This design was run with modified .lib files in place of the original ASAP7 PDK's. Gate delays, capacitances and power were changed (see the excerpt below), so these are not the results of the original ASAP7. The PDK's .lef, .gds and wire RC files are unchanged.

`config.mk`:
```
export PLATFORM = asap7
export DESIGN_NAME = dsp_cascade_add_ctrl
export DESIGN_NICKNAME = d
export VERILOG_FILES = /design/src/rtl/dsp_cascade_add_ctrl.sv
export SDC_FILE = /design/constraint.sdc
export NUM_CORES = 1
export LEC_CHECK = 0
export BC_NLDM_LIB_FILES = /design/modified/asap7sc7p5t_AO_RVT_FF_nldm_211120.lib /design/modified/asap7sc7p5t_INVBUF_RVT_FF_nldm_220122.lib /design/modified/asap7sc7p5t_OA_RVT_FF_nldm_211120.lib /design/modified/asap7sc7p5t_SIMPLE_RVT_FF_nldm_211120.lib /design/modified/asap7sc7p5t_SEQ_RVT_FF_nldm_220123.lib
export BUFFER_PORTS_ARGS = -buffer_cell BUFx3_ASAP7_75t_R
export CORE_UTILIZATION = 45
export CORNER = BC
export DETAILED_ROUTE_END_ITERATION = 12
export PLACE_DENSITY_LB_ADDON = 0.08
export SLEW_MARGIN = 10
export SYNTH_ARGS = -nofsm -noshare
export SYNTH_HDL_FRONTEND = slang
export SYNTH_SLANG_ARGS = --single-unit
```
`constraint.sdc`:
```
# times in ps, capacitances in fF
create_clock -name clk -period 270 [get_ports clk]
set_input_delay 67.5 -clock clk [delete_from_list [all_inputs] [get_ports clk]]
set_output_delay 67.5 -clock clk [all_outputs]
set_load 1 [all_outputs]
```
`src/rtl/dsp_cascade_add_ctrl.sv`:
```
// Valid/ready flow controller for a 2-DSP SIMD INT9xUINT8 cascade multiply-add pair.
// Optional stall/beat counters are built when DSP_CASCADE_CTRL_STATS_EN is defined.
module dsp_cascade_add_ctrl #(
    parameter int DSP_LATENCY = 5,
    parameter int FIFO_DEPTH  = 8,
    parameter int LANE_SHIFT  = 18
) (
    input  logic        clk,
    input  logic        aresetn,
    input  logic        flush,
    input  logic        s_valid,
    output logic        s_ready,
    input  logic [7:0]  s_a0,
    input  logic [7:0]  s_b0,
    input  logic [7:0]  s_a1,
    input  logic [7:0]  s_b1,
    input  logic [8:0]  s_coeff0,
    input  logic [8:0]  s_coeff1,
    output logic [7:0]  dsp_a0,
    output logic [7:0]  dsp_b0,
    output logic [7:0]  dsp_a1,
    output logic [7:0]  dsp_b1,
    output logic [8:0]  dsp_coeff0,
    output logic [8:0]  dsp_coeff1,
    output logic        dsp_clken,
    output logic        dsp_reset,
    input  logic [47:0] dsp_dout,
    output logic        m_valid,
    input  logic        m_ready,
    output logic [17:0] m_lane0,
`ifdef DSP_CASCADE_CTRL_STATS_EN
    output logic [31:0] stat_beats,
    output logic [31:0] stat_stall,
`endif
    output logic [17:0] m_lane1
);

    localparam int LAT_W = (DSP_LATENCY > 1) ? $clog2(DSP_LATENCY) : 1;
    localparam int PTR_W = (FIFO_DEPTH > 1) ? $clog2(FIFO_DEPTH) : 1;
    localparam int CNT_W = $clog2(FIFO_DEPTH + 1);

    typedef enum logic [1:0] {
        ST_INIT,
        ST_FLUSH,
        ST_RUN
    } state_t;

    state_t                   state;
    logic [LAT_W-1:0]         cnt;
    logic [DSP_LATENCY-1:0]   vld_pipe;
    logic [CNT_W-1:0]         inflight;
    logic [CNT_W:0]           credit_used;
    logic [CNT_W-1:0]         fifo_cnt;
    logic [PTR_W-1:0]         wr_ptr;
    logic [PTR_W-1:0]         rd_ptr;
    logic [35:0]              fifo_mem [FIFO_DEPTH];
    logic                     s_fire;
    logic                     push;
    logic                     pop;
    logic                     fifo_full;
    logic [17:0]              wr_lane0;
    logic [17:0]              wr_lane1;
    logic                     unused_dout_bits;

    function automatic logic [PTR_W-1:0] ptr_inc(input logic [PTR_W-1:0] p);
        return (p == PTR_W'(FIFO_DEPTH - 1)) ? '0 : p + PTR_W'(1);
    endfunction

    assign dsp_a0     = s_a0;
    assign dsp_b0     = s_b0;
    assign dsp_a1     = s_a1;
    assign dsp_b1     = s_b1;
    assign dsp_coeff0 = s_coeff0;
    assign dsp_coeff1 = s_coeff1;

    // NOTE: every variable assigned in always_comb gets a default first, so no latch is inferred.
    always_comb begin
        inflight = '0;
        for (int i = 0; i < DSP_LATENCY; i++) begin
            inflight = inflight + CNT_W'(vld_pipe[i]);
        end
    end

    // Credits cover both buffered and in-flight beats, so the FIFO cannot overflow.
    assign credit_used = {1'b0, fifo_cnt} + {1'b0, inflight};
    assign s_ready     = (state == ST_RUN) && (credit_used < (CNT_W + 1)'(FIFO_DEPTH));
    assign s_fire      = s_valid && s_ready;
    assign dsp_clken   = (state != ST_RUN) || s_fire || (|vld_pipe);

    assign push      = dsp_clken && vld_pipe[DSP_LATENCY-1];
    assign m_valid   = (fifo_cnt != '0);
    assign pop       = m_valid && m_ready;
    assign fifo_full = (fifo_cnt == CNT_W'(FIFO_DEPTH));

    // The low lane is sign-extended into the high lane by the cascade, so add its sign back.
    assign wr_lane0         = dsp_dout[17:0];
    assign wr_lane1         = dsp_dout[LANE_SHIFT+17:LANE_SHIFT] + {17'd0, dsp_dout[17]};
    assign unused_dout_bits = ^dsp_dout[47:LANE_SHIFT+18];

    // NOTE: sequential state uses non-blocking assignments so every flop sees pre-edge values.
    always_ff @(posedge clk or negedge aresetn) begin
        if (!aresetn) begin
            state     <= ST_INIT;
            cnt       <= '0;
            dsp_reset <= 1'b1;
        end else begin
            case (state)
                ST_INIT, ST_FLUSH: begin
                    if (flush) begin
                        cnt <= '0;
                    end else if (cnt == LAT_W'(DSP_LATENCY - 1)) begin
                        state     <= ST_RUN;
                        cnt       <= '0;
                        dsp_reset <= 1'b0;
                    end else begin
                        cnt <= cnt + LAT_W'(1);
                    end
                end
                ST_RUN: begin
                    if (flush) begin
                        state     <= ST_FLUSH;
                        cnt       <= '0;
                        dsp_reset <= 1'b1;
                    end
                end
                default: begin
                    state     <= ST_INIT;
                    cnt       <= '0;
                    dsp_reset <= 1'b1;
                end
            endcase
        end
    end

    always_ff @(posedge clk or negedge aresetn) begin
        if (!aresetn) begin
            vld_pipe <= '0;
            wr_ptr   <= '0;
            rd_ptr   <= '0;
            fifo_cnt <= '0;
        end else if (flush) begin
            vld_pipe <= '0;
            wr_ptr   <= '0;
            rd_ptr   <= '0;
            fifo_cnt <= '0;
        end else begin
            if (dsp_clken) begin
                vld_pipe <= {vld_pipe[DSP_LATENCY-2:0], s_fire};
            end
            if (push) begin
                wr_ptr <= ptr_inc(wr_ptr);
            end
            if (pop) begin
                rd_ptr <= ptr_inc(rd_ptr);
            end
            if (push && !pop) begin
                fifo_cnt <= fifo_cnt + CNT_W'(1);
            end else if (pop && !push) begin
                fifo_cnt <= fifo_cnt - CNT_W'(1);
            end
        end
    end

    // NOTE: the FIFO storage has no reset; fifo_cnt alone decides which entries are valid.
    always_ff @(posedge clk) begin
        if (push) begin
            fifo_mem[wr_ptr] <= {wr_lane1, wr_lane0};
        end
    end

    assign m_lane0 = fifo_mem[rd_ptr][17:0];
    assign m_lane1 = fifo_mem[rd_ptr][35:18];

    a_fifo_no_overflow: assert property (
        @(posedge clk) disable iff (!aresetn) !(push && !pop && fifo_full && !flush)
    );

`ifdef DSP_CASCADE_CTRL_STATS_EN
    always_ff @(posedge clk or negedge aresetn) begin
        if (!aresetn) begin
            stat_beats <= '0;
            stat_stall <= '0;
        end else if (flush) begin
            stat_beats <= '0;
            stat_stall <= '0;
        end else begin
            if (pop && (stat_beats != '1)) begin
                stat_beats <= stat_beats + 32'd1;
            end
            if ((state == ST_RUN) && s_valid && !s_ready && (stat_stall != '1)) begin
                stat_stall <= stat_stall + 32'd1;
            end
        end
    end
`endif

endmodule

```
`asap7_excerpts/config.mk`:
```
# Excerpt of asap7/config.mk
# The design's config.mk overrides what is set with ?=.
export DONT_USE_CELLS          = *x1p*_ASAP7* *xp*_ASAP7*
export DONT_USE_CELLS          += SDF* ICG*
export PLACE_DENSITY ?= 0.60
export MIN_ROUTING_LAYER       ?= M2
export MIN_CLK_ROUTING_LAYER   ?= M4
export MAX_ROUTING_LAYER       ?= M7
```
`asap7_excerpts/tech.lef`:
```
# Excerpt of asap7/lef/asap7_tech_1x_201209.lef
LAYER M1
  TYPE ROUTING ;
  DIRECTION VERTICAL ;
  PITCH 0.036 ;
  WIDTH 0.018 ;
END M1
LAYER M2
  TYPE ROUTING ;
  DIRECTION HORIZONTAL ;
  WIDTH 0.018 ;
  PITCH 0.045 0.036 ;
END M2
LAYER M3
  TYPE ROUTING ;
  DIRECTION VERTICAL ;
  PITCH 0.036 ;
  WIDTH 0.018 ;
END M3
LAYER M4
  TYPE ROUTING ;
  DIRECTION HORIZONTAL ;
  PITCH 0.048 ;
  WIDTH 0.024 ;
END M4
LAYER M5
  TYPE ROUTING ;
  DIRECTION VERTICAL ;
  PITCH 0.048 ;
  WIDTH 0.024 ;
END M5
LAYER M6
  TYPE ROUTING ;
  DIRECTION HORIZONTAL ;
  PITCH 0.064 ;
  WIDTH 0.032 ;
END M6
LAYER M7
  TYPE ROUTING ;
  DIRECTION VERTICAL ;
  PITCH 0.064 ;
  WIDTH 0.032 ;
  TYPE ROUTING ;
  DIRECTION VERTICAL ;
END M7
# Excerpt of asap7/lef/asap7sc7p5t_28_R_1x_220121a.lef
SITE asap7sc7p5t
  CLASS CORE ;
  SIZE 0.054 BY 0.270 ;
END asap7sc7p5t
```
`asap7_excerpts/setRC.tcl`:
```
# Excerpt of asap7/setRC.tcl
# kohm/um and fF/um, for estimates until the routed wires are extracted.
set_layer_rc -layer M2 -resistance 4.62311E-02 -capacitance 1.84542E-01
set_layer_rc -layer M3 -resistance 3.63251E-02 -capacitance 1.53955E-01
set_layer_rc -layer M4 -resistance 2.03083E-02 -capacitance 1.89434E-01
set_layer_rc -layer M5 -resistance 1.93005E-02 -capacitance 1.71593E-01
set_layer_rc -layer M6 -resistance 1.18619E-02 -capacitance 1.76146E-01
set_layer_rc -layer M7 -resistance 1.25311E-02 -capacitance 1.47030E-01
set_wire_rc -signal -resistance 3.23151E-02 -capacitance 1.73323E-01
set_wire_rc -clock -resistance 5.13971E-02 -capacitance 1.44549E-01
```
`asap7_excerpts/modified/cells.lib`:
```
/* modified .lib (not the original values) */
/* Excerpt of the modified library that the flow read. Cells: for some kinds of gate, the type with
   the most instances after synthesis of the first run. Some cells of the worst setup path after
   layout of the first run are included. Some of that path's arcs have their delay table, with only
   the index points near the path's slews and loads. Of an arc's conditions, only those that set its
   delay on the path are kept. Further tables are examples, with their first few index points only.
   Units and nominal conditions, the same in each file, are given once. Other cells, attributes and
   tables are omitted. */
/* /design/modified/asap7sc7p5t_AO_RVT_FF_nldm_211120.lib (modified) */
library (asap7sc7p5t_AO_RVT_FF_nldm_211120) {
  delay_model : table_lookup;
  capacitive_load_unit (1,ff);
  leakage_power_unit : "1pW";
  time_unit : "1ps";
  voltage_unit : "1V";
  nom_voltage : 0.77;
  lu_table_template (delay_template_7x7_x1) {
    variable_1 : input_net_transition;
    variable_2 : total_output_net_capacitance;
  }
  power_lut_template (power_template_7x7_x1) {
    variable_1 : input_transition_time;
    variable_2 : total_output_net_capacitance;
  }
  cell (AO21x1_ASAP7_75t_R) {
    area : 0.08748;
    leakage_power () {
      value : 112.361;
    }
    pin (Y) {
      direction : output;
      function : "(A1 * A2) + (B)";
      max_capacitance : 46.08;
      timing () {
        related_pin : "A1";
        timing_sense : positive_unate;
        timing_type : combinational;
        cell_rise (delay_template_7x7_x1) {
          index_1 ("5, 10, 20");
          index_2 ("0.72, 1.44");
          values ( \
            "8.36774, 9.91141", \
            "8.96356, 10.5097", \
            "9.95003, 11.5245" \
          );
        }
      }
      internal_power () {
        related_pin : "B";
        when : "(!A1 * !A2)";
        rise_power (power_template_7x7_x1) {
          index_1 ("5, 10");
          index_2 ("0.72, 1.44");
          values ( \
            "0.181862, 0.190418", \
            "0.17313, 0.18017" \
          );
        }
      }
    }
    pin (A1) {
      direction : input;
      capacitance : 0.595208;
      rise_capacitance : 0.595208;
      fall_capacitance : 0.587133;
    }
    pin (A2) {
      direction : input;
      capacitance : 0.608806;
      rise_capacitance : 0.608806;
      fall_capacitance : 0.608641;
    }
    pin (B) {
      direction : input;
      capacitance : 0.609084;
      rise_capacitance : 0.601745;
      fall_capacitance : 0.609084;
    }
  }
}
/* /design/modified/asap7sc7p5t_INVBUF_RVT_FF_nldm_220122.lib (modified) */
library (asap7sc7p5t_INVBUF_RVT_FF_nldm_211120) {
  lu_table_template (delay_template_7x7_x1) {
    variable_1 : input_net_transition;
    variable_2 : total_output_net_capacitance;
  }
  cell (BUFx12f_ASAP7_75t_R) {
    area : 0.26244;
    pin (Y) {
      direction : output;
      function : "A";
      max_capacitance : 368.64;
      timing () {
        related_pin : "A";
        timing_sense : positive_unate;
        timing_type : combinational;
        cell_fall (delay_template_7x7_x1) {
          index_1 ("40, 80");
          index_2 ("23.04, 46.08, 92.16");
          values ( \
            "20.1187, 24.188, 31.8023", \
            "25.0616, 29.2533, 36.9094" \
          );
        }
      }
    }
    pin (A) {
      direction : input;
      capacitance : 3.14812;
      rise_capacitance : 3.14812;
      fall_capacitance : 3.14226;
    }
  }
  cell (BUFx2_ASAP7_75t_R) {
    area : 0.0729;
    leakage_power () {
      value : 188.744;
    }
    pin (Y) {
      direction : output;
      function : "A";
      max_capacitance : 92.16;
    }
    pin (A) {
      direction : input;
      capacitance : 0.698221;
      rise_capacitance : 0.698221;
      fall_capacitance : 0.697814;
    }
  }
  cell (INVx1_ASAP7_75t_R) {
    area : 0.04374;
    leakage_power () {
      value : 58.383;
    }
    pin (Y) {
      direction : output;
      function : "!A";
      max_capacitance : 46.08;
      timing () {
        related_pin : "A";
        timing_sense : negative_unate;
        timing_type : combinational;
        cell_rise (delay_template_7x7_x1) {
          index_1 ("5, 10");
          index_2 ("0.72, 1.44, 2.88");
          values ( \
            "3.7066, 5.11599, 7.87579", \
            "4.76141, 6.31614, 9.0635" \
          );
        }
      }
    }
    pin (A) {
      direction : input;
      capacitance : 0.704227;
      rise_capacitance : 0.704188;
      fall_capacitance : 0.704227;
    }
  }
}
/* /design/modified/asap7sc7p5t_OA_RVT_FF_nldm_211120.lib (modified) */
library (asap7sc7p5t_OA_RVT_FF_nldm_211120) {
  lu_table_template (delay_template_7x7_x1) {
    variable_1 : input_net_transition;
    variable_2 : total_output_net_capacitance;
  }
  cell (OA211x2_ASAP7_75t_R) {
    area : 0.11664;
    pin (Y) {
      direction : output;
      function : "(A1 * B * C) + (A2 * B * C)";
      max_capacitance : 92.16;
      timing () {
        related_pin : "A1";
        timing_sense : positive_unate;
        timing_type : combinational;
        cell_fall (delay_template_7x7_x1) {
          index_1 ("40, 80, 160");
          index_2 ("1.44, 2.88, 5.76");
          values ( \
            "27.2602, 29.868, 34.0696", \
            "33.058, 35.7777, 40.1395", \
            "41.8881, 44.793, 49.4017" \
          );
        }
      }
    }
    pin (A1) {
      direction : input;
      capacitance : 0.535754;
      rise_capacitance : 0.531273;
      fall_capacitance : 0.535754;
    }
    pin (A2) {
      direction : input;
      capacitance : 0.564715;
      rise_capacitance : 0.564366;
      fall_capacitance : 0.564715;
    }
    pin (B) {
      direction : input;
      capacitance : 0.432647;
      rise_capacitance : 0.432647;
      fall_capacitance : 0.425988;
    }
    pin (C) {
      direction : input;
      capacitance : 0.442788;
      rise_capacitance : 0.442788;
      fall_capacitance : 0.434751;
    }
  }
  cell (OA21x2_ASAP7_75t_R) {
    area : 0.10206;
    leakage_power () {
      value : 200.084;
    }
    pin (Y) {
      direction : output;
      function : "(A1 * B) + (A2 * B)";
      max_capacitance : 92.16;
      timing () {
        related_pin : "B";
        timing_sense : positive_unate;
        timing_type : combinational;
        when : "(A1 * A2)";
        cell_fall (delay_template_7x7_x1) {
          index_1 ("5, 10, 20");
          index_2 ("1.44, 2.88, 5.76");
          values ( \
            "11.4703, 13.3875, 16.7446", \
            "13.0044, 14.8978, 18.2584", \
            "15.8173, 17.7451, 21.1193" \
          );
        }
      }
    }
    pin (A1) {
      direction : input;
      capacitance : 0.612173;
      rise_capacitance : 0.604019;
      fall_capacitance : 0.612173;
    }
    pin (A2) {
      direction : input;
      capacitance : 0.642005;
      rise_capacitance : 0.642005;
      fall_capacitance : 0.641937;
    }
    pin (B) {
      direction : input;
      capacitance : 0.629958;
      rise_capacitance : 0.629958;
      fall_capacitance : 0.622959;
    }
  }
}
/* /design/modified/asap7sc7p5t_SIMPLE_RVT_FF_nldm_211120.lib (modified) */
library (asap7sc7p5t_SIMPLE_RVT_FF_nldm_250407) {
  lu_table_template (delay_template_7x7) {
    variable_1 : input_net_transition;
    variable_2 : total_output_net_capacitance;
  }
  power_lut_template (power_template_7x7) {
    variable_1 : input_transition_time;
    variable_2 : total_output_net_capacitance;
  }
  cell (AND3x1_ASAP7_75t_R) {
    area : 0.08748;
    cell_leakage_power : 89.6304;
    leakage_power () {
      value : 89.6304;
    }
    pin (Y) {
      direction : output;
      function : "(A * B * C)";
      max_capacitance : 46.08;
      timing () {
        related_pin : "A";
        timing_sense : positive_unate;
        timing_type : combinational;
        cell_rise (delay_template_7x7) {
          index_1 ("5, 10");
          index_2 ("0.72, 1.44");
          values ( \
            "10.262, 11.9299", \
            "11.0801, 12.7387" \
          );
        }
      }
    }
    pin (A) {
      direction : input;
      capacitance : 0.555324;
      rise_capacitance : 0.554559;
      fall_capacitance : 0.555324;
    }
    pin (B) {
      direction : input;
      capacitance : 0.52058;
      rise_capacitance : 0.52058;
      fall_capacitance : 0.511085;
    }
    pin (C) {
      direction : input;
      capacitance : 0.548604;
      rise_capacitance : 0.548604;
      fall_capacitance : 0.538456;
    }
  }
  cell (FAx1_ASAP7_75t_R) {
    area : 0.20412;
    cell_leakage_power : 309.766;
    leakage_power () {
      value : 309.766;
    }
    pin (CON) {
      direction : output;
      function : "(!A * !B) + (!A * !CI) + (!B * !CI)";
      max_capacitance : 46.08;
      timing () {
        related_pin : "A";
        timing_sense : negative_unate;
        timing_type : combinational;
        cell_rise (delay_template_7x7) {
          index_1 ("5, 10");
          index_2 ("0.72, 1.44, 2.88");
          values ( \
            "10.8155, 13.726, 19.4831", \
            "11.8583, 14.7786, 20.5528" \
          );
        }
      }
    }
    pin (SN) {
      direction : output;
      function : "(A * B * !CI) + (A * !B * CI) + (!A * B * CI) + (!A * !B * !CI)";
      max_capacitance : 46.08;
    }
    pin (A) {
      direction : input;
      capacitance : 2.47237;
      rise_capacitance : 2.47237;
      fall_capacitance : 2.47009;
    }
    pin (B) {
      direction : input;
      capacitance : 2.7128;
      rise_capacitance : 2.70884;
      fall_capacitance : 2.7128;
    }
    pin (CI) {
      direction : input;
      capacitance : 1.99806;
      rise_capacitance : 1.99534;
      fall_capacitance : 1.99806;
    }
  }
  cell (NAND2x1_ASAP7_75t_R) {
    area : 0.08748;
    cell_leakage_power : 119.027;
    leakage_power () {
      value : 119.027;
    }
    pin (Y) {
      direction : output;
      function : "(!A) + (!B)";
      max_capacitance : 46.08;
      timing () {
        related_pin : "A";
        timing_sense : negative_unate;
        timing_type : combinational;
        cell_rise (delay_template_7x7) {
          index_1 ("5, 10, 20");
          index_2 ("0.72, 1.44, 2.88");
          values ( \
            "4.96316, 6.24461, 8.73555", \
            "6.01215, 7.30125, 9.80915", \
            "7.86835, 9.40218, 12.009" \
          );
        }
      }
      internal_power () {
        related_pin : "B";
        rise_power (power_template_7x7) {
          index_1 ("5, 10, 20");
          index_2 ("0.72, 1.44, 2.88");
          values ( \
            "0.380718, 0.416248, 0.448757", \
            "0.347238, 0.378063, 0.413918", \
            "0.335401, 0.353842, 0.378582" \
          );
        }
      }
    }
    pin (A) {
      direction : input;
      capacitance : 1.19767;
      rise_capacitance : 1.19767;
      fall_capacitance : 1.16029;
    }
    pin (B) {
      direction : input;
      capacitance : 1.19941;
      rise_capacitance : 1.19762;
      fall_capacitance : 1.19941;
    }
  }
  cell (NOR2x1_ASAP7_75t_R) {
    area : 0.08748;
    cell_leakage_power : 68.8093;
    leakage_power () {
      value : 68.8093;
    }
    pin (Y) {
      direction : output;
      function : "(!A * !B)";
      max_capacitance : 46.08;
      timing () {
        related_pin : "A";
        timing_sense : negative_unate;
        timing_type : combinational;
        cell_rise (delay_template_7x7) {
          index_1 ("5, 10");
          index_2 ("0.72, 1.44");
          values ( \
            "4.87375, 6.23068", \
            "5.74918, 7.14942" \
          );
        }
      }
    }
    pin (A) {
      direction : input;
      capacitance : 1.00228;
      rise_capacitance : 0.96853;
      fall_capacitance : 1.00228;
    }
    pin (B) {
      direction : input;
      capacitance : 1.01585;
      rise_capacitance : 1.01585;
      fall_capacitance : 1.01405;
    }
  }
  cell (OR3x1_ASAP7_75t_R) {
    area : 0.08748;
    cell_leakage_power : 94.6487;
    leakage_power () {
      value : 94.6487;
    }
    pin (Y) {
      direction : output;
      function : "(A) + (B) + (C)";
      max_capacitance : 46.08;
      timing () {
        related_pin : "C";
        timing_sense : positive_unate;
        timing_type : combinational;
        cell_fall (delay_template_7x7) {
          index_1 ("5, 10");
          index_2 ("0.72, 1.44");
          values ( \
            "10.8615, 12.2734", \
            "11.3479, 12.7592" \
          );
        }
      }
    }
    pin (A) {
      direction : input;
      capacitance : 0.601399;
      rise_capacitance : 0.601399;
      fall_capacitance : 0.60027;
    }
    pin (B) {
      direction : input;
      capacitance : 0.564132;
      rise_capacitance : 0.553343;
      fall_capacitance : 0.564132;
    }
    pin (C) {
      direction : input;
      capacitance : 0.594567;
      rise_capacitance : 0.58251;
      fall_capacitance : 0.594567;
    }
  }
  cell (TIEHIx1_ASAP7_75t_R) {
    area : 0.04374;
    cell_leakage_power : 1.16754;
    leakage_power () {
      value : 1.16754;
    }
    pin (H) {
      direction : output;
      function : "1";
    }
  }
  cell (XOR2x2_ASAP7_75t_R) {
    area : 0.16038;
    cell_leakage_power : 198.727;
    leakage_power () {
      value : 198.727;
    }
    pin (Y) {
      direction : output;
      function : "(A * !B) + (!A * B)";
      max_capacitance : 92.16;
      timing () {
        related_pin : "A";
        timing_sense : non_unate;
        timing_type : combinational;
        cell_rise (delay_template_7x7) {
          index_1 ("5, 10");
          index_2 ("1.44, 2.88, 5.76");
          values ( \
            "16.6643, 18.5294, 21.7042", \
            "17.7229, 19.5909, 22.7651" \
          );
        }
      }
    }
    pin (A) {
      direction : input;
      capacitance : 1.15516;
      rise_capacitance : 1.06571;
      fall_capacitance : 1.15516;
    }
    pin (B) {
      direction : input;
      capacitance : 1.25482;
      rise_capacitance : 1.25482;
      fall_capacitance : 1.24723;
    }
  }
}
/* /design/modified/asap7sc7p5t_SEQ_RVT_FF_nldm_220123.lib (modified) */
library (asap7sc7p5t_SEQ_RVT_FF_nldm_220123) {
  lu_table_template (delay_template_7x7) {
    variable_1 : input_net_transition;
    variable_2 : total_output_net_capacitance;
  }
  power_lut_template (passive_power_template_7x1) {
    variable_1 : input_transition_time;
  }
  cell (DFFASRHQNx1_ASAP7_75t_R) {
    area : 0.37908;
    pin (QN) {
      direction : output;
      function : "IQN";
      max_capacitance : 46.08;
      timing () {
        related_pin : "CLK";
        timing_sense : non_unate;
        timing_type : rising_edge;
        cell_fall (delay_template_7x7) {
          index_1 ("10, 20");
          index_2 ("1.44, 2.88, 5.76");
          values ( \
            "24.3472, 28.0108, 33.5964", \
            "25.9689, 29.6375, 35.2234" \
          );
        }
      }
    }
    pin (CLK) {
      direction : input;
      capacitance : 0.427679;
      rise_capacitance : 0.427679;
      fall_capacitance : 0.427514;
    }
    pin (D) {
      direction : input;
      capacitance : 0.529915;
      rise_capacitance : 0.529915;
      fall_capacitance : 0.527434;
    }
    pin (RESETN) {
      direction : input;
      capacitance : 0.682473;
      rise_capacitance : 0.682473;
      fall_capacitance : 0.680258;
    }
    pin (SETN) {
      direction : input;
      capacitance : 0.989791;
      rise_capacitance : 0.987793;
      fall_capacitance : 0.989791;
    }
    ff (IQN,IQNN) {
      clear : "!SETN";
      clocked_on : "CLK";
      next_state : "!D";
      preset : "!RESETN";
    }
  }
  cell (DFFHQNx1_ASAP7_75t_R) {
    area : 0.2916;
    leakage_power () {
      value : 207.963;
    }
    pin (QN) {
      direction : output;
      function : "IQN";
      max_capacitance : 46.08;
    }
    pin (CLK) {
      direction : input;
      capacitance : 0.443708;
      rise_capacitance : 0.439832;
      fall_capacitance : 0.443708;
      internal_power () {
        when : "(!D * !QN)";
        fall_power (passive_power_template_7x1) {
          index_1 ("5, 10, 20");
          values ( \
            "0.70074, 0.695084, 0.69005" \
          );
        }
      }
    }
    pin (D) {
      direction : input;
      capacitance : 0.528147;
      rise_capacitance : 0.528147;
      fall_capacitance : 0.526368;
    }
    ff (IQN,IQNN) {
      clocked_on : "CLK";
      next_state : "!D";
    }
  }
}
```
(results with the modified .lib)
# == Cells and area after synthesis of the first run, for the excerpt's cell types ==
# synth_cells_by_type
cell_type,count,total_area_um2
DFFHQNx1,288,83.981
AO21x1,248,21.695
NAND2x1,219,19.158
OA21x2,181,18.473
BUFx2,165,12.028
INVx1,155,6.780
OA211x2,111,12.947
NOR2x1,101,8.835
AND3x1,56,4.899
OR3x1,41,3.587
DFFASRHQNx1,21,7.961
XOR2x2,16,2.566
FAx1,3,0.612
TIEHIx1,1,0.044
other types (14),135,13.778
all cells,1741,217.344

# == Slew, load and delay along the final worst setup path of the first run ==
# Loads are pin plus wire capacitance. Wire resistance can move a delay away from a plain table lookup.
# layout_launch
path_type,register -> output
launch_clk_at_ps,51.8
# layout_path_arcs
cell_type,arc,edges,input_wire_delay_ps,in_slew_ps,load_fF,cell_delay_ps,out_arrival_ps
DFFASRHQNx1,CLK to QN,rise to fall,0.0,11.9,3.17,28.7,80.6
BUFx6f,A to Y,fall to fall,0.3,16.8,30.19,13.8,94.7
BUFx12f,A to Y,fall to fall,11.4,44.0,38.51,18.3,124.4
OA211x2,A1 to Y,fall to fall,15.6,51.0,0.72,27.5,167.6
OR3x1,C to Y,fall to fall,0.1,8.6,0.79,11.3,179.0
OA21x2,B to Y,fall to fall,0.1,5.2,0.88,10.8,189.8
BUFx3,A to Y,fall to fall,0.0,7.3,1.36,9.8,199.7
# layout_capture
t_arrival_ps,199.9
required_time_ps,202.5
path_slack_ps,2.6

(results with the modified .lib)
==> results.txt, run 1 <==
The run finished with clean final reports. Setup repair after global routing could not meet its margin everywhere. For this run the aggregate overflow at the end of global routing stands at 0. The number of input and output port buffers inserted works out to 80. Synthesized flop and latch total: 309. The tools report the buffer levels on the longest clock path as 3.

The tools report the number of remaining DRC errors as 0. The logs give 1 for the number of warning messages in the yosys log and 0 for the number of max-cap violations. The first-iteration detailed-routing DRC count is 292. STA puts the critical path data required time at 203 ps. The clock root buffer is BUFx8. The tools report the terminus of the critical flop-to-flop path as fifo_mem[1][29].

The die is 23.98 um tall. At the pin with the least slew margin, the transition time is 162.7 ps. Summed over all nets, the switching power comes to 1.253 mW. The area of the core region is 479.5 sq um. The end point of the critical path is m_lane0[2]. The fraction of final layout cells sized beyond drive strength 1 was 31.17%; the portion of total power attributed to the clock network was 29.0%. The layout overhead on the synthesized area works out to 5.119%. OpenSTA, run right after detailed placement, puts the worst setup slack at 45.99 ps.

The run gives 0 as the count of final max-slew check failures. The biggest area contributor in the post-synthesis netlist is DFFHQNx1. The wire length of the first global-routing pass came out at 7075 um.

CTS saw 309 sinks. Derived from the worst setup path, the maximum achievable clock frequency is 3.740 GHz. Leaving out fill and tap cells, the most frequent cells in the layout are 288 x DFFHQNx1, 248 x AO21x1, 219 x NAND2x1. The die is 23.98 um wide.

The die covers 574.8 sq um. Subtracting the final worst setup slack from the clock period gives 267.4 ps. The internal portion of the total power is 3.561 mW. For the CTS H-tree depth, the log shows 1. The clock tree skew after final layout was 5.344 ps.

The critical path launch point type is a register. In the synthesized netlist, the number of instances is 1741. In this run the worst path has a maximum fanout of 40. At the end of routability-driven placement, the weighted congestion stood at 0.5256.

193 I/O pins were placed. Clock-pin slew was measured on the worst setup and hold paths at 13 ps. The via density per instance came out at 7.741.

The remaining number of nets flagged by the antenna check after routing was 0; the reg-to-reg setup timing slack was 64 ps. The run gives 2153 um as the wire length on M2. For the count of final hold-check violations, the log shows 0.

In this run the worst setup path begins at rd_ptr[0]. The top cell type's share of synthesized area came out at 38.64%. The switching fraction of total power is 26.03%.

The tools report the worst path arrival time as 200 ps. STA classifies the critical path endpoint as a primary output. Global routing used 9.526% of the available tracks. 0 antenna diodes ended up in the layout.

Across all layers, the routed design uses 14.62k vias. The number of cells on the worst reg-to-reg path is 5. The power density of the placed cells was 21070 nW/um^2. The run gives 12.80k as the number of global-route vias before repair. The worst register-to-register path begins at wr_ptr[2]. For this run, the detailed router's first-pass iteration total came to 3. TritonCTS built the clock tree. The run gives 45.33% as the effective utilization at floorplan.

Leaving out fill and tap cells, the most frequent cell in the layout is DFFHQNx1. The routed length per instance came out at 2.576 um. The run gives 33.4% as the proportion of power drawn by combinational gates. The worst slew slack as a fraction of its limit is 49.17%.

After synthesis, the cell types taking the most area are DFFHQNx1 39%, AO21x1 10%, NAND2x1 8.8%. Final hold analysis gives a worst-case slack of 21.06 ps. Summed over all nets, wire length on M3 after detailed routing comes to 2237 um.

The count of endpoints failing setup in the final report was 0. After layout, the worst path uses 99.04% of the clock period. The placed wire-length estimate after detailed placement came out at 2709 um. Summed over all cells, the static leakage comes to 251.8 nW.

The logs give 28 for the distinct cell type count after synthesis and 47.65% for the final core area utilization. The worst hold path belongs to the class input port to async pin. The peak supply drop was 0.01150 V; the sequential cell fraction of total power was 37.6%. Dividing the synthesized area by the synthesized cell count gives 0.1248 sq um. After clock tree synthesis, the flow added hold-fix buffers numbering 0.

For the maximum number of pins on one net before global-route repair, the log shows 64. Sequential elements use 42.30% of the synthesized area. The M4 wirelength from detailed routing came out at 372 um.

The net count reported at finish was 1827; the summed instance area of the synthesized netlist was 217.3 sq um. The routed design has 4864 um of wire. The critical path in this run is classified as register to primary output.

The logs give 2.601 ps for the post-route worst setup slack and 81 for the number of cell rows. For the worst-skew pair, the clock arrives at the later sink with an insertion delay of 52 ps. The number of clock buffers inserted by TritonCTS is 16.
[cell type report]
class	count	area (sq um)
Clock buffer	22	5.613
Tie cell	21	0.9185
Fill cell	2485	251.0
Sequential cell	309	91.94
Inverter	155	6.794
Clock inverter	1	0.2187
Timing Repair Buffer	120	12.85
Multi-Input combinational cell	1098	105.4
Tap cell	162	4.724
[cell families (layout without fill, tap and decap cells)]
family	Yosys count	count (layout)	share of synthesized area (%)
simple gates	508	508	20.78
fa+ha+maj	3	3	0.2817
flops	309	309	42.30
buf+inv	333	298	9.177
other cells	1	21	0.02012
xor+xnor	23	23	1.697
compound gates	564	564	25.75
[sequential cells by signal, indices dropped and copies added (netlist names)]
signal     cells
fifo_mem     288
vld_pipe       5
fifo_cnt       4
cnt            3
rd_ptr         3
wr_ptr         3
state          2
dsp_reset      1
[power groups by stage]
stage               Sequential [mW]  Combinational, mW  Clock, mW
finish                         1.81               1.61       1.39
global route                   1.81               1.68       1.46
CTS                            1.81               1.55       1.41
detailed placement             1.86               1.54          0
global placement               1.86               1.53          0
floorplan                      1.85               1.20          0
[per-stage QoR]
step | cell area, sq um | TNS [ps] | power [mW] | instances
2_1_floorplan | 218.2 | 0 | 3.045 | 1761
3_3_place_gp | 220.0 | 0 | 3.390 | 1852
3_5_place_dp | 220.0 | 0 | 3.393 | 1852
4_1_cts | 226.2 | 0 | 4.776 | 1877
5_1_grt | 228.5 | -56.21 | 4.949 | 1888
6_report | 228.5 | 0 | 4.814 | 1888
[synth_stat cells, drive strengths merged]
cell	instances
DFFHQN	288
AO21	248
NAND2	219
OA21	181
BUF	178
INV	155
OA211	111
NOR2	101
AND3	57
AND2	46
OR3	41
OR2	28
DFFASRHQN	21
OAI21	18
XOR2	16
AND4	8
XNOR2	7
OR4	5
AO22	3
FA	3
AND5	2
AOI21	2
AO32	1
NAND3	1
TIEHI	1
[layer usage]
metal  GRT usage, %  share of wire [%]  vias up
M7                0                  0        -
M5            1.265                1.9       28
M6           0.1910               0.16        0
M4            1.901                7.6      129
M1                -                  -     5636
M2            24.57                 44     8147
M3            18.63                 46      675
[how the worst min path moves through the flow]
stage | from | end | slack (ps) | cells after the start
after floorplan | vld_pipe[0] | vld_pipe[1] | 23 | 1
after global placement | vld_pipe[1] | vld_pipe[2] | 24 | 1
after detailed placement | vld_pipe[1] | vld_pipe[2] | 24 | 1
after CTS | aresetn | fifo_cnt[3] | 19 | 1
after global routing | aresetn | rd_ptr[2] | 19 | 1
final | aresetn | rd_ptr[2] | 21 | 1
[critical path, stage by stage (launching register included)]
cell         delay [ps]
DFFASRHQNx1          29
BUFx6f               14
BUFx12f              18
OA211x2              28
OR3x1                11
OA21x2               11
BUFx3                10
[timing repair]
action / 4_1_cts / 5_1_grt
setup buffers: 1 / 5
pin swaps: 1 / 7
gates cloned: 1 / 6
gates resized for setup: 0 / 16
endpoints found under the setup margin: 15 / 32
(Power assumes the default switching activity.)
==> inputs of run 2 (changes only) <==
--- a/config.mk
+++ b/config.mk
@@ -5,6 +5,7 @@
 export SDC_FILE = /design/constraint.sdc
 export NUM_CORES = 1
 export LEC_CHECK = 0
+export ABC_AREA = 1
 export BC_NLDM_LIB_FILES = /design/modified/asap7sc7p5t_AO_RVT_FF_nldm_211120.lib /design/modified/asap7sc7p5t_INVBUF_RVT_FF_nldm_220122.lib /design/modified/asap7sc7p5t_OA_RVT_FF_nldm_211120.lib /design/modified/asap7sc7p5t_SIMPLE_RVT_FF_nldm_211120.lib /design/modified/asap7sc7p5t_SEQ_RVT_FF_nldm_220123.lib
 export BUFFER_PORTS_ARGS = -buffer_cell BUFx3_ASAP7_75t_R
 export CORE_UTILIZATION = 45
(results with the modified .lib)
==> run 2 against run 1 <==
  * The flow now finishes with violations (negative setup slack)
  * Synthesized cell count is 1.1% lower
  * Maximum frequency is 11% lower
  * First-iteration DRC count is 9.6% lower
  * Clock skew is 3.1 ps higher
  * Global-route usage is 0.16 points lower
  * Sequential power is 4% lower
  * Critical path depth is 1 higher
  * Die area is 0.87% lower
  * Cell count is 1.1% lower
  * Area after synthesis is 0.96% lower
  * Sequential share of layout area is 0.59 points higher
  * Largest cell class unchanged
==> results.txt, run 2 <==
The run finished, with violations left. The checks that failed: negative setup slack. The logs give 29.1% for the portion of total power attributed to the clock network and 80 for the number of cell rows. For the internal power consumption, the log shows 3.580 mW. The min-delay analysis places its worst path in the category input port to async pin. The post-route netlist has 18.44% of its cells at a drive strength greater than 1.

The post-place instance area came out at 218.5 sq um. The routed design uses 2059 um of M3 wire. The largest single stage delay on the critical path is 38 ps. The library cell used most frequently in the layout, excluding fill and tap cells, is AO21x1. Clock-pin slew was measured on the worst setup and hold paths at 16 ps. The ratio of final minimum period to clock period came out at 111.2%. The floorplan step defined a die boundary enclosing 569.8 sq um. The hold buffer count at cts is 0, and the number of global-route vias before repair is 12.70k. The core region is 471.2 sq um.

Once layout is done, the placed cells without fillers occupy 225.2 sq um. The synthesized flop and latch total was 309; the summed instance area of the synthesized netlist was 215.3 sq um. The number of warning messages in the yosys log was 1. Of all cell types, the one taking the most synthesized area is DFFHQNx1. The count of endpoints failing setup in the final report is 14. The total congestion overflow after global routing is 0, and the worst path arrival time is 233 ps. Excluding fillers, the count of instances in the completed layout stands at 1868.

The first global-routing pass estimated 6836 um of wire. For this design the top-level I/O count stands at 193. For the final database, setup skew stands at 8.426 ps. For this run, the leading register cell type out of synthesis is DFFHQNx1.

The die width is 23.87 um. The area growth from synthesis to layout is 4.606%. For the clock insertion delay at the later pin of the skew report, the log shows 56 ps. The worst setup path is captured at a primary output. The number of input and output port buffers inserted is 80, and the final critical-path required period is 300.1 ps. By count the netlist is led by 419 x AO21x1, 288 x DFFHQNx1, 231 x NOR2x1. For the pin with the worst max-slew slack, the measured transition is 162.1 ps. For this configuration, the core starts out at a cell density of 45.68%. For the number of remaining DRC errors, the log shows 0. The average instance in the mapped netlist occupies 0.1251 sq um. The top fanout value on the critical path works out to 77. In the post-synthesis netlist, the biggest area contributors are DFFHQNx1 39%, AO21x1 17%, NOR2x1 9.4%.

Together, buffers and inverters on the worst path number 3. The tools report the proportion of power drawn by combinational gates as 36.0%. The largest registers in the layout are fifo_mem (288), vld_pipe (5), fifo_cnt (4).

The placed wire-length estimate after detailed placement was 2697 um. Of the post-synthesis cell area, the dominant cell type holds 39.01%. The post-route worst setup slack was -30.14 ps; the power density of the placed cells was 22080 nW/um^2. The analysis attributes to cell leakage a power of 226.7 nW. The fraction of M3 tracks used by global routing is 18.40%.

The number of clock buffers added by TritonCTS is 16. The via density per instance is 7.393, and the worst slew slack as a fraction of its limit is 49.34%. The count of final max-slew check failures is 0, and the distinct cell type count after synthesis is 32. Dividing the detail-routed wire length by the instance count gives 2.389 um. The CTS H-tree depth was 1.

The tools report the clock root buffer as BUFx8. In the final routing, the length of wire on M2 measures 1965 um. The logs give 1.392 mW for the switching power summed over all nets and 3 for the buffer levels on the longest clock path.

TritonCTS built the clock tree. Detailed routing inserted a total of 13.81k vias. The logs give 309 for the count of clock tree sinks and 0.5315 for the weighted congestion reported at the end of routability-driven placement. The total chip power was 4.972 mW. The flip-flop count of the largest register, all copies and words added is 288. The net count reported at finish is 1805. The switching fraction of total power was 28.00%.

The data required time at the worst endpoint was 203 ps. Maximum number of pins on one net before global-route repair: 78. Sequential cell fraction of total power: 35.0%. The critical setup path kind was register to primary output. Global routing consumed, on the M4 layer, 1.975% of the routing resources. Static timing analysis puts the maximum clock frequency at 3.332 GHz. Register with the most flip-flops: fifo_mem. Vertical extent of the die: 23.87 um. For this run, global-route usage on M2 was measured as 23.64%. The routed design uses 320 um of M4 wire. The aggregate global-route resource usage is 9.362%, and the first-iteration detailed-routing DRC count is 264.

The placed instance count is 1840. In the layout the commonest cells are 419 x AO21x1, 288 x DFFHQNx1, 231 x NOR2x1. IR analysis of the VDD net gives a maximum drop of 0.01292 V. The tools report the post-detailed-routing wire length as 4463 um. The worst setup path is launched from a register. After technology mapping, the gate count stands at 1721. On the final layout, the worst hold slack is 17.97 ps.

Yosys instantiated no cell more often than AO21x1. The tools report the worst slack after detailed placement as 57.09 ps. The count of final hold-check violations is 0. The cell family contributing the most delay on the critical path is compound AO/OA/AOI/OAI gates. After synthesis, the share of flip-flops with an asynchronous set or reset is 6.796%.

The number of antenna diodes is 0. The detail route stage leaves a number of antenna-violating nets equal to 0. Most utilized layer in the global route result: M2.

For this run, the detailed router's first-pass iteration total came to 4. Slowest cell on the critical path: OA21x2. For the number of max-cap violations, the log shows 0. Traced cell by cell, the critical path runs through BUFx6f -> BUFx10 -> OA21x2 -> OAI21x1 -> AOI21x1 -> AO21x1 -> BUFx3. Sequential elements use 42.71% of the synthesized area.
==> run 2: changes by cell type after synthesis, moves of 9 or more <==
cell and delta:
AND2x2 +18, AO21x1 +171, AOI21x1 +112, BUFx3 -9, INVx1 -17, NAND2x1 -171, NOR2x1 +130, OA211x2 -111
OA21x2 -103, OAI21x1 +20, OR2x2 -19, OR3x1 -39
==> run 2: timing repair <==
action / CTS / global route
resized for setup: 2 / 4
setup buffers: 0 / 1
pin swaps: 0 / 0
gates cloned: 0 / 0
endpoints found under the setup margin: 6 / 22
hold endpoints to repair: 0 / 0
==> run 2: area by class of cell <==
cell class	count	area, sq um
sequential	309	91.94
clock buffer	24	5.715
tap	160	4.666
multi-input combinational	1102	104.6
tie	21	0.9185
inverter	142	6.328
timing repair buffer	107	10.31
fill	2440	246.1
clock inverter	3	0.7144
==> run 2: worst paths after layout <==
kind                                  from              end  slack, ps  cells after the start
min in group clk           fifo_mem[1][26]  fifo_mem[1][26]         21                      1
max                              rd_ptr[0]      m_lane1[10]        -30                      7
max in group asynchronous          aresetn        dsp_reset        235                      1
max reg2reg                      wr_ptr[0]  fifo_mem[4][33]         71                      6
min                                aresetn      fifo_cnt[0]         18                      1
min reg2reg                fifo_mem[1][26]  fifo_mem[1][26]         21                      1
==> run 2: layer usage <==
layer	share of wire, %	vias up
M1	-	5540
M7	0	-
M3	46	492
M5	2.4	30
M4	7.2	134
M6	0.20	0
M2	44	7614
==> run 2: power groups by stage <==
stage                     logic [mW]  clock network [mW]  registers, mW
after floorplan                 1.42                   0           1.79
final                           1.79                1.44           1.74
after global routing            1.87                1.51           1.74
after global placement          1.77                   0           1.79
after detailed placement        1.78                   0           1.79
after CTS                       1.78                1.46           1.75
==> run 2: metrics by stage <==
| step | utilization [%] | TNS, ps |
|---|---|---|
| after detailed placement | 46.36 | 0 |
| after floorplan | - | 0 |
| after global placement | 46.36 | 0 |
| after CTS | 47.74 | 0 |
| after global routing | 47.78 | -84.39 |
| final | 47.78 | -301.3 |
==> run 2: cell families (layout without fill, tap and decap cells) <==
family	count (synthesis)	in the layout	synth area share, %
compound gates	663	663	29.75
simple gates	418	418	17.21
buf+inv	309	276	8.683
fa+ha+maj	3	3	0.2845
other cells	1	21	0.02032
xor+xnor	18	18	1.341
flops	309	309	42.71
==> inputs of run 3 (changes only) <==
--- a/config.mk
+++ b/config.mk
@@ -10,6 +10,7 @@
 export BUFFER_PORTS_ARGS = -buffer_cell BUFx3_ASAP7_75t_R
 export CORE_UTILIZATION = 45
 export CORNER = BC
+export CTS_BUF_LIST = BUFx16f_ASAP7_75t_R
 export DETAILED_ROUTE_END_ITERATION = 12
 export PLACE_DENSITY_LB_ADDON = 0.08
 export SLEW_MARGIN = 10
(results with the modified .lib)
==> run 3 against run 2 <==
  * Cell count is essentially flat
  * Sequential share of layout area increased by 0.072 points
  * Non-clock buffer count is 1 lower
  * Critical path type unchanged
  * Worst setup slack better by 29 ps
  * Via count down 0.23%
  * The run still ends with negative setup slack unresolved
  * Register-to-register slack gained 4 ps
  * Maximum frequency is 11% higher
==> results.txt, run 3 (synthesized netlist as in run 2, its figures left out) <==
The area of all placed cells without fillers is 224.8 sq um. The die covers 569.8 sq um. The largest registers in the layout are fifo_mem (288), vld_pipe (5), fifo_cnt (4). The post-route worst setup slack was -1.061 ps; the count of final hold-check violations was 0. The logs give -1.722 ps for the setup TNS and 5.557 ps for the clock tree skew after final layout. In the final layout, the share of cells above drive strength 1 is 18.16%.

From left edge to right edge, the die measures 23.87 um. The layout overhead on the synthesized area is 4.423%. TritonCTS built the clock tree. The flow ran to the end, but the final reports show violations. In the layout the commonest cells are 419 x AO21x1, 288 x DFFHQNx1, 231 x NOR2x1. At the later pin of the worst-skew pair, clock insertion delay measures 47 ps. The effective utilization at floorplan came out at 45.68%. Setup repair after global routing left no endpoint under its margin. The logs give 0 for the total congestion overflow after global routing and 203 ps for the data required time at the worst endpoint. The checks that failed: negative setup slack. For the post-detailed-routing wire length, the log shows 4467 um. Clock root buffer: BUFx16f. The final layout contains 1804 nets.

The leakage power of the design came out at 225.5 nW. VDD sags by at most 0.01295 V. The worst setup path is captured at a primary output. Clock-pin slew was measured on the worst setup and hold paths at 13 ps.

Clock tree synthesis inserted a total of 16 buffers. The worst setup path is launched from a register. Power spread over the standard cell area amounts to 21900 nW/um^2. In this run, post-CTS hold repair placed 0 buffers. After floorplanning, the core was divided into 80 placement rows. The total chip power was 4.924 mW; the weighted congestion reported at the end of routability-driven placement was 0.5315. For the fraction of M3 tracks used by global routing, the log shows 18.41%. The most utilized layer in the global route result is M2. The critical setup path kind was register to primary output. Data on the critical path arrives at its endpoint at 204 ps. Setup violations remaining at the end of the flow were counted as 3. Once detailed placement completed, the half-perimeter wirelength came to 2697 um.

Leaving out fill and tap cells, the most frequent cell in the layout is AO21x1. The most frequent cell on the critical path was AO21x1. Input and output buffers added on the ports amount to 80.

The CTS H-tree depth is 1, and the routed length per instance is 2.393 um. In this run the worst hold path is classified as register to register. The buffer levels on the longest clock path was 3. Global routing used 23.62% of the available M2 tracks. In this run the tightest slew margin relative to its limit is 61.07%. After layout, the worst path uses 100.4% of the clock period.

The count of clock tree sinks is 309. Wire length of the first global-routing pass: 6840 um. The register with the most flip-flops is fifo_mem.

In this run, the number of DRC markers left after iteration 0 of detailed routing was 222. Number of inserted filler cells in the final layout: 2441. Via density per instance: 7.380. Transition time of the tightest slew-check pin: 124.6 ps. Detailed routing inserted a total of 13.78k vias.

The maximum number of pins on one net before global-route repair is 78. Along the worst path, the maximum fanout reaches 77. The run gives 3.689 GHz as the highest attainable clock frequency. Number of optimization iterations in the first detailed-route pass: 4.

The number of gates resized after cts came out at 0. The vertical extent of the die came out at 23.87 um. The remaining number of nets flagged by the antenna check after routing was 0; the post-place instance area was 218.5 sq um. The register with the most flip-flops in the layout has 288 of them. The number of ports placed on the die boundary came out at 193. The slowest stage of the critical path belongs to the cell DFFASRHQNx1. Across every metal layer, demand over resource in global routing totals 9.366%. The number of antenna diodes came out at 0.

Walking the worst path, the cells encountered are BUFx6f -> OA21x2 -> INVx1 -> AO21x1 -> AOI21x1 -> AO21x1 -> BUFx3. Buffers added to address setup during post-CTS repair amount to 0. The count of final max-slew check failures came out at 0.

The final core area utilization was 47.70%; the number of global-route vias before repair was 12.72k. Across the run, the number of max-cap violations was 0. For this run, global-route usage on M4 was measured as 1.954%.

The largest single stage delay on the critical path is 37 ps. The smallest clock period supported by the final layout is computed as 271.1 ps. The region available for standard cell placement spans 471.2 sq um.

The number of remaining DRC errors came out at 0.
run 3: changes by cell type in the layout (fill, tap and decap cells not counted), moves of 2 or more:
| cell | previous run | this run |
|---|---|---|
| INVx1 | 137 | 141 |
| BUFx4f | 2 | 0 |
| BUFx5 | 2 | 0 |
| INVx2 | 3 | 6 |
| INVx3 | 1 | 3 |
| BUFx2 | 2 | 0 |
| BUFx16f | 13 | 16 |
| BUFx8 | 4 | 0 |
run 3: final timing paths:
path,start,to,slack (ps),cells past startpoint
min reg2reg,fifo_mem[1][26],fifo_mem[1][26],21,1
max in group asynchronous,aresetn,dsp_reset,228,1
max reg2reg,vld_pipe[4],fifo_mem[4][33],75,5
min in group asynchronous,aresetn,state[1],26,1
max,rd_ptr[0],m_lane0[8],-1,7
min,fifo_mem[1][26],fifo_mem[1][26],21,1
run 3: routing by layer:
layer	vias up	share of wire, %	routed length (um)
M7	-	0	0
M4	146	7.1	319
M6	0	0.20	9
M3	515	46	2058
M1	5538	-	-
M5	30	2.6	116
M2	7549	44	1963
run 3: cell type report:
cell class                      count  area, sq um  share of cell area (%)
Clock buffer                       16        5.132                   2.283
Clock inverter                     11        1.137                  0.5059
Tap cell                          160        4.666                   2.076
Inverter                          142        6.313                   2.809
Tie cell                           21       0.9185                  0.4086
Timing Repair Buffer              106        10.09                   4.489
Multi-Input combinational cell   1102        104.6                   46.53
Sequential cell                   309        91.94                   40.90
run 3: metrics by stage:
stage | hold slack [ps] | std cells | setup WS, ps
floorplan | 19.85 | 1741 | 87.39
global placement | 20.40 | 1840 | 58.03
detailed placement | 20.53 | 1840 | 57.09
CTS | 20.67 | 1867 | 2.999
global route | 21.40 | 1867 | 0.6586
finish | 20.52 | 1867 | -1.061
run 3: critical path, delay by kind of cell (launching register included):
kind | cells | cell delay, ps
compound gates | 4 | 54
buf+inv | 3 | 37
flops | 1 | 37
run 3: report_power, final:
| group | internal [mW] | switching (mW) | leakage (nW) |
|---|---|---|---|
| clock network | 0.803 | 0.610 | 12.6 |
| logic | 1.02 | 0.742 | 148 |
| registers | 1.70 | 0.0505 | 64.4 |
